## config.mk

```make
export PLATFORM = asap7
export DESIGN_NAME = a2d_scan_sched
export DESIGN_NICKNAME = d
export VERILOG_FILES = /design/src/rtl/a2d_scan_sched.sv
export SDC_FILE = /design/constraint.sdc
export NUM_CORES = 1
export LEC_CHECK = 0
export ABC_AREA = 0
export BUFFER_PORTS_ARGS = -buffer_cell BUFx2_ASAP7_75t_R
export CELL_PAD_IN_SITES_DETAIL_PLACEMENT = 2
export CELL_PAD_IN_SITES_GLOBAL_PLACEMENT = 2
export CORE_MARGIN = 1
export CORE_UTILIZATION = 45
export CORNER = BC
export DETAILED_ROUTE_END_ITERATION = 6
export GPL_TIMING_DRIVEN = 0
export HOLD_SLACK_MARGIN = 10.0
export PLACE_DENSITY_LB_ADDON = 0.05
export RECOVER_POWER = 25
export SLEW_MARGIN = 20
export SYNTH_ARGS = -nofsm -noshare
export SYNTH_HDL_FRONTEND = slang
export SYNTH_SLANG_ARGS = --single-unit
```

## constraint.sdc

```tcl
# times in ps, capacitances in fF
create_clock -name clk -period 900 [get_ports clk]
set_clock_uncertainty 20 [all_clocks]
set_input_delay 45 -clock clk [delete_from_list [all_inputs] [get_ports clk]]
set_output_delay 45 -clock clk [all_outputs]
set_load 2 [all_outputs]
```

## src/rtl/a2d_scan_sched.sv

```systemverilog
`default_nettype none
// +--------------------------------------------------------------------+
// | a2d_scan_sched : round-robin A2D scan sequencer with on-demand     |
// | pre-emption, conversion timeout and an 8-entry result file.        |
// | Rev 1.0                                                            |
// +--------------------------------------------------------------------+
module a2d_scan_sched #(
  parameter int GAP_CYCLES = 64,
  parameter int TMO_CYCLES = 4095
) (
  input  logic        clk,
  input  logic        rst,
  input  logic        en,
  input  logic [7:0]  ch_mask,
  input  logic        req,
  input  logic [2:0]  req_chnnl,
  output logic        req_ack,
  output logic [11:0] od_res,
  output logic        strt_cnv,
  output logic [2:0]  chnnl,
  input  logic        cnv_cmplt,
  input  logic [11:0] res,
  input  logic [2:0]  rd_chnnl,
  output logic [11:0] rd_data,
  output logic [7:0]  fresh,
  input  logic        rd_stb,
  output logic        scan_done,
  output logic        tmo_err
);

  localparam int GW = (GAP_CYCLES > 1) ? $clog2(GAP_CYCLES) : 1;
  localparam int TW = (TMO_CYCLES > 1) ? $clog2(TMO_CYCLES) : 1;
  localparam logic [GW-1:0] GAP_LAST = GW'(GAP_CYCLES - 1);
  localparam logic [TW-1:0] TMO_LAST = TW'(TMO_CYCLES - 1);

  typedef enum logic [2:0] {
    IDLE      = 3'd0,
    ARB       = 3'd1,
    START     = 3'd2,
    WAIT_BUSY = 3'd3,
    WAIT_DONE = 3'd4,
    STORE     = 3'd5,
    GAP       = 3'd6
  } state_t;

  state_t         state;
  state_t         nxt;
  logic [2:0]     cur_ch;
  logic           cur_src;     // 1 = on-demand, 0 = scan
  logic [2:0]     last_ch;
  logic [GW-1:0]  gap_cnt;
  logic [TW-1:0]  tmo_cnt;
  logic [11:0]    file [8];

  logic [2:0]     scan_ch;
  logic           scan_hit;
  logic [2:0]     top_ch;
  logic [2:0]     arb_ch;
  logic           in_wait;
  logic           tmo_hit;
  logic           gap_end;
  logic [7:0]     fresh_nxt;

  // Next masked channel strictly after last_ch, wrapping 7->0.
  always_comb begin
    scan_hit = 1'b0;
    scan_ch  = last_ch;
    for (int i = 1; i <= 8; i++) begin
      if (!scan_hit && ch_mask[3'(last_ch + 3'(i))]) begin
        scan_hit = 1'b1;
        scan_ch  = 3'(last_ch + 3'(i));
      end
    end
  end

  always_comb begin
    top_ch = 3'd0;
    for (int i = 0; i < 8; i++) begin
      if (ch_mask[i]) top_ch = 3'(i);
    end
  end

  assign arb_ch  = req ? req_chnnl : scan_ch;
  assign in_wait = (state == WAIT_BUSY) || (state == WAIT_DONE);
  assign tmo_hit = in_wait && (tmo_cnt == TMO_LAST);
  assign gap_end = (gap_cnt == GAP_LAST);

  always_ff @(posedge clk or posedge rst) begin
    if (rst) state <= IDLE;
    else     state <= nxt;
  end

  always_comb begin
    nxt = state;
    case (state)
      IDLE:      if (req || (en && (ch_mask != 8'd0))) nxt = ARB;
      ARB:       nxt = (req || (en && scan_hit)) ? START : IDLE;
      START:     nxt = WAIT_BUSY;
      WAIT_BUSY: if (!cnv_cmplt) nxt = WAIT_DONE;
                 else if (tmo_hit) nxt = GAP;
      WAIT_DONE: if (cnv_cmplt) nxt = STORE;
                 else if (tmo_hit) nxt = GAP;
      STORE:     nxt = GAP;
      GAP:       if (gap_end) nxt = ARB;
      default:   nxt = IDLE;
    endcase
  end

  // A store sets the fresh bit even when the same entry is being read-cleared.
  always_comb begin
    fresh_nxt = fresh;
    if (rd_stb) fresh_nxt[rd_chnnl] = 1'b0;
    if (state == STORE && !cur_src) fresh_nxt[cur_ch] = 1'b1;
  end

  always_ff @(posedge clk or posedge rst) begin
    if (rst) begin
      cur_ch    <= 3'd0;
      cur_src   <= 1'b0;
      last_ch   <= 3'd7;
      gap_cnt   <= '0;
      tmo_cnt   <= '0;
      strt_cnv  <= 1'b0;
      chnnl     <= 3'd0;
      req_ack   <= 1'b0;
      scan_done <= 1'b0;
      tmo_err   <= 1'b0;
      od_res    <= 12'd0;
      fresh     <= 8'd0;
      for (int i = 0; i < 8; i++) file[i] <= 12'd0;
    end else begin
      req_ack   <= 1'b0;
      scan_done <= 1'b0;
      fresh     <= fresh_nxt;
      strt_cnv  <= (nxt == START) || (nxt == WAIT_BUSY);

      if (in_wait && nxt == state) tmo_cnt <= tmo_cnt + 1'b1;
      else                         tmo_cnt <= '0;

      if (state == GAP && nxt == GAP) gap_cnt <= gap_cnt + 1'b1;
      else                            gap_cnt <= '0;

      case (nxt)
        START, WAIT_BUSY, WAIT_DONE, STORE:
          chnnl <= (state == ARB) ? arb_ch : cur_ch;
        default:
          chnnl <= 3'd0;
      endcase

      if (state == ARB) begin
        cur_ch  <= arb_ch;
        cur_src <= req;
      end

      // Abort: an on-demand request stays pending; a scan skips past the channel.
      if (tmo_hit && nxt == GAP) begin
        tmo_err <= 1'b1;
        if (!cur_src) last_ch <= cur_ch;
      end

      if (state == STORE) begin
        if (cur_src) begin
          od_res  <= res;
          req_ack <= 1'b1;
        end else begin
          file[cur_ch] <= res;
          last_ch      <= cur_ch;
          scan_done    <= (ch_mask != 8'd0) && (top_ch == cur_ch);
        end
      end
    end
  end

  assign rd_data = file[rd_chnnl];

endmodule
`default_nettype wire

```

==> run_results.csv <==
group,metric,value,unit
global_route,grt_use_total,0.111,
finish,drive_above_1_share,0.392,
sta,relSlewSlack,0.479,
critical_path,cp.arrival,334,ps
critical_path,slowest_stage,"DFFASRHQNx1",
synth,synth_fa_ha_area_frac,0,
critical_path,cp_max_fo,10,
sta,hold_violations,0,
finish,fill_cells,1965,
critical_path,worst_path_largest_cell_delay,57,ps
detailed_routing,drt-initial-drc-count,211,
synth,yosys.area.top_type_share,0.458,
global_route,grt_pass1_wl,4.84,mm
finish,fin_util,0.541,
sta,setup_viol_count_final,0,
die,fp-row-count,61,
sta,period_share,0.341,
detailed_routing,vias,9075,
critical_path,critPathTopFamily,"simple AND/OR/NAND/NOR gates",
critical_path,cp.depth,8,
clocking,clk_latency,63,ps
global_route,grt_max_degree,48,
place,numPortBuffers,56,
synth,yosysTopAreaCell,"DFFASRHQNx1",
clocking,root_buffer,"BUFx4",
detailed_routing,wl_m2,1.12,mm
synth,yosysWarnings,1,
worst_hold_path,whs_path_depth,4,
detailed_routing,drc,0,
synth,synth_seq_cells,151,
global_route,first_global_vias,8953,
synth,avgSynthCellArea,0.139,um^2
detailed_routing,ant_nets,0,
power_and_ir_drop,pwr_density_cell,2920,nW/um^2
clocking,htree_levels,4,
detailed_routing,drt-pass1-iter-count,3,
synth,seq_area_frac_synth,0.458,
finish,multi_input_area,57.6,um^2
finish,nets,1207,
critical_path,crit_buf_inv,3,
detailed_routing,wl_m3,1.82,mm
place,dp_hpwl,2.21,mm
finish,num_antenna_cells,0,
critical_path,required,927,ps
sta,finalMaxSlewViolations,0,
critical_path,endpoint_kind,"register",
place,gp_congestion,0.542,
sta,worst_pin_slew,167,ps
synth,synth-compound-area-share,0.199,
power_and_ir_drop,power.leakage,82.4,nW
detailed_routing,wl_per_cell,2.38,um
outcome,status,"completed",
clocking,cts.clk_slew.worst_paths,13,ps
finish,syn2layout_area_growth,18.5,%
die,die_area,348,um^2
critical_path,cpMostUsedCell,"BUFx2",
synth,synth.area.top_cells,"DFFASRHQNx1 (46%), NAND2x1 (13%), OA21x2 (9.5%)",
clocking,cts_tree,"done",
sta,final.setup.tns,0,ps
power_and_ir_drop,peakVddDrop,1.78,mV
global_route,grt-ovfl-total,0,
clocking,numCtsBuffers,17,
sta,fmax,3.25,GHz
critical_path,crit_chain,"INVx1 > OR4x1 > OR2x2 > OR3x1 > BUFx2 > BUFx2 > NAND2x1 > OA21x2",
synth,synthDistinctLibCells,37,
synth,synth_xor_area_frac,0.0194,
clocking,cts_num_sinks,151,
worst_hold_path,hold_class,"in -> reg",
job,maxCapViolCount,0,
synth,netlist_instances,898,
clocking,cts_buffer_depth,2,
synth,syn_area,125,um^2
die,die_y,18.7,um
synth,synthSimpleGateAreaFrac,0.242,
die,start_util,0.456,
die,core-area,274,um^2
critical_path,reg2reg_depth,8,
critical_path,critPathKind,"reg -> reg",
die,die_w,18.7,um
sta,fin_crit,307,ps
die,io_pins,71,
detailed_routing,m4_length,132,um
finish,regArea,57.2,um^2
sta,rsz0062_at_grt,"false",
synth,synth_comb_area_leader,"simple AND/OR/NAND/NOR gates",
detailed_routing,drt_wl_total,3.12,mm
critical_path,startpoint_type,"register",
detailed_routing,avgViaCountPerCell,6.93,
placed cells by master (no fill, tap or decap), drive strengths merged:
cell and instances:
OR2 22, AOI211 1, BUF 195, DFFASRHQN 151, INV 114, NOR3 2, AO31 1, TIEHI 151
AOI22 1, OA211 71, NOR2 8, AND2 24, NAND2 183, AO22 2, OR4 27, AO21 19
AND3 19, AND5 1, XOR2 6, OR5 3, AND4 7, OAI21 9, OR3 35, AOI21 7
XNOR2 9, OA21 116, AOI221 1, AO32 2
stage by stage:
stage                     hold slack [ps]  power [mW]  instances  worst slack (ps)  instance area, um^2
final                                13.3       0.432       1309               593                  148
after global routing                 10.7       0.444       1309               582                  148
after CTS                            10.5       0.435       1308               595                  149
after detailed placement             18.8       0.196       1229               601                  140
after global placement               18.1       0.194       1226               332                  139
after floorplan                      17.1       0.182       1048               441                  132
report_power, final:
group          switching [mW]  internal [mW]  leakage [nW]
Clock                   0.105          0.131          4.43
Combinational          0.0343         0.0203          62.8
Sequential           0.000670          0.141          15.2
Total                   0.139          0.292          82.4
logic make-up (layout without fill, tap and decap cells):
kind of cell,Yosys count,in the layout
other cells,1,151
simple gates,331,331
buf+inv,170,309
xor+xnor,15,15
flops,151,151
compound gates,230,230
path summary, 6_finish.rpt:
| path | to | startpoint | slack [ps] |
|---|---|---|---|
| min reg2reg | fresh[1] | fresh[1] | 19 |
| max in group asynchronous | file[23] | rst | 722 |
| max reg2reg | file[14] | state[1] | 593 |
| max | file[14] | state[1] | 593 |
| min | file[82] | res[10] | 13 |
| min in group asynchronous | file[68] | rst | 28 |
metal layers:
| layer | share of wire | global-route usage |
|---|---|---|
| M6 | 0 | 0 |
| M7 | 0 | 0 |
| M5 | 0.015 | 0.0176 |
| M4 | 0.042 | 0.0182 |
| M2 | 0.36 | 0.229 |
| M3 | 0.58 | 0.270 |
registers in the layout, indices dropped and copies added, names as in the netlist, 3 cells and up:
name     cells
last_ch      3
file        96
fresh        8
cur_ch       3
od_res      12
gap_cnt      6
tmo_cnt     12
chnnl        3
state        3
synth_stat cells, drive strengths merged:
cell and number:
AND3 19, AND4 7, INV 105, AO32 2
AND2 24, AND5 1, OR3 35, NOR2 8
TIEHI 1, BUF 65, NOR3 2, DFFASRHQN 151
AOI21 7, OR2 22, AO21 19, OR4 27
XOR2 6, OAI21 9, AO22 2, AO31 1
AOI22 1, NAND2 183, XNOR2 9, OR5 3
OA21 116, OA211 71, AOI221 1, AOI211 1
tightest hold or removal path, delay by kind of cell:
kind	cells	cell delay (ps)
AO/OA/AOI/OAI	1	19
buffers and inverters	3	42
timing repair:
action	in CTS	in global routing
resized for setup	0	0
setup buffers	0	0
hold endpoints to repair	232	1
hold buffers	48	1
layout make-up:
class,instances,share of cell area
Sequential cell,151,0.386
Timing Repair Buffer,108,0.0548
Multi-Input combinational cell,576,0.389
Clock inverter,9,0.00561
Clock buffer,22,0.0274
Tie cell,151,0.0446
Tap cell,122,0.0240
Buffer,65,0.0373
Inverter,105,0.0311
Note: power is estimated with default switching activity, not from simulation.
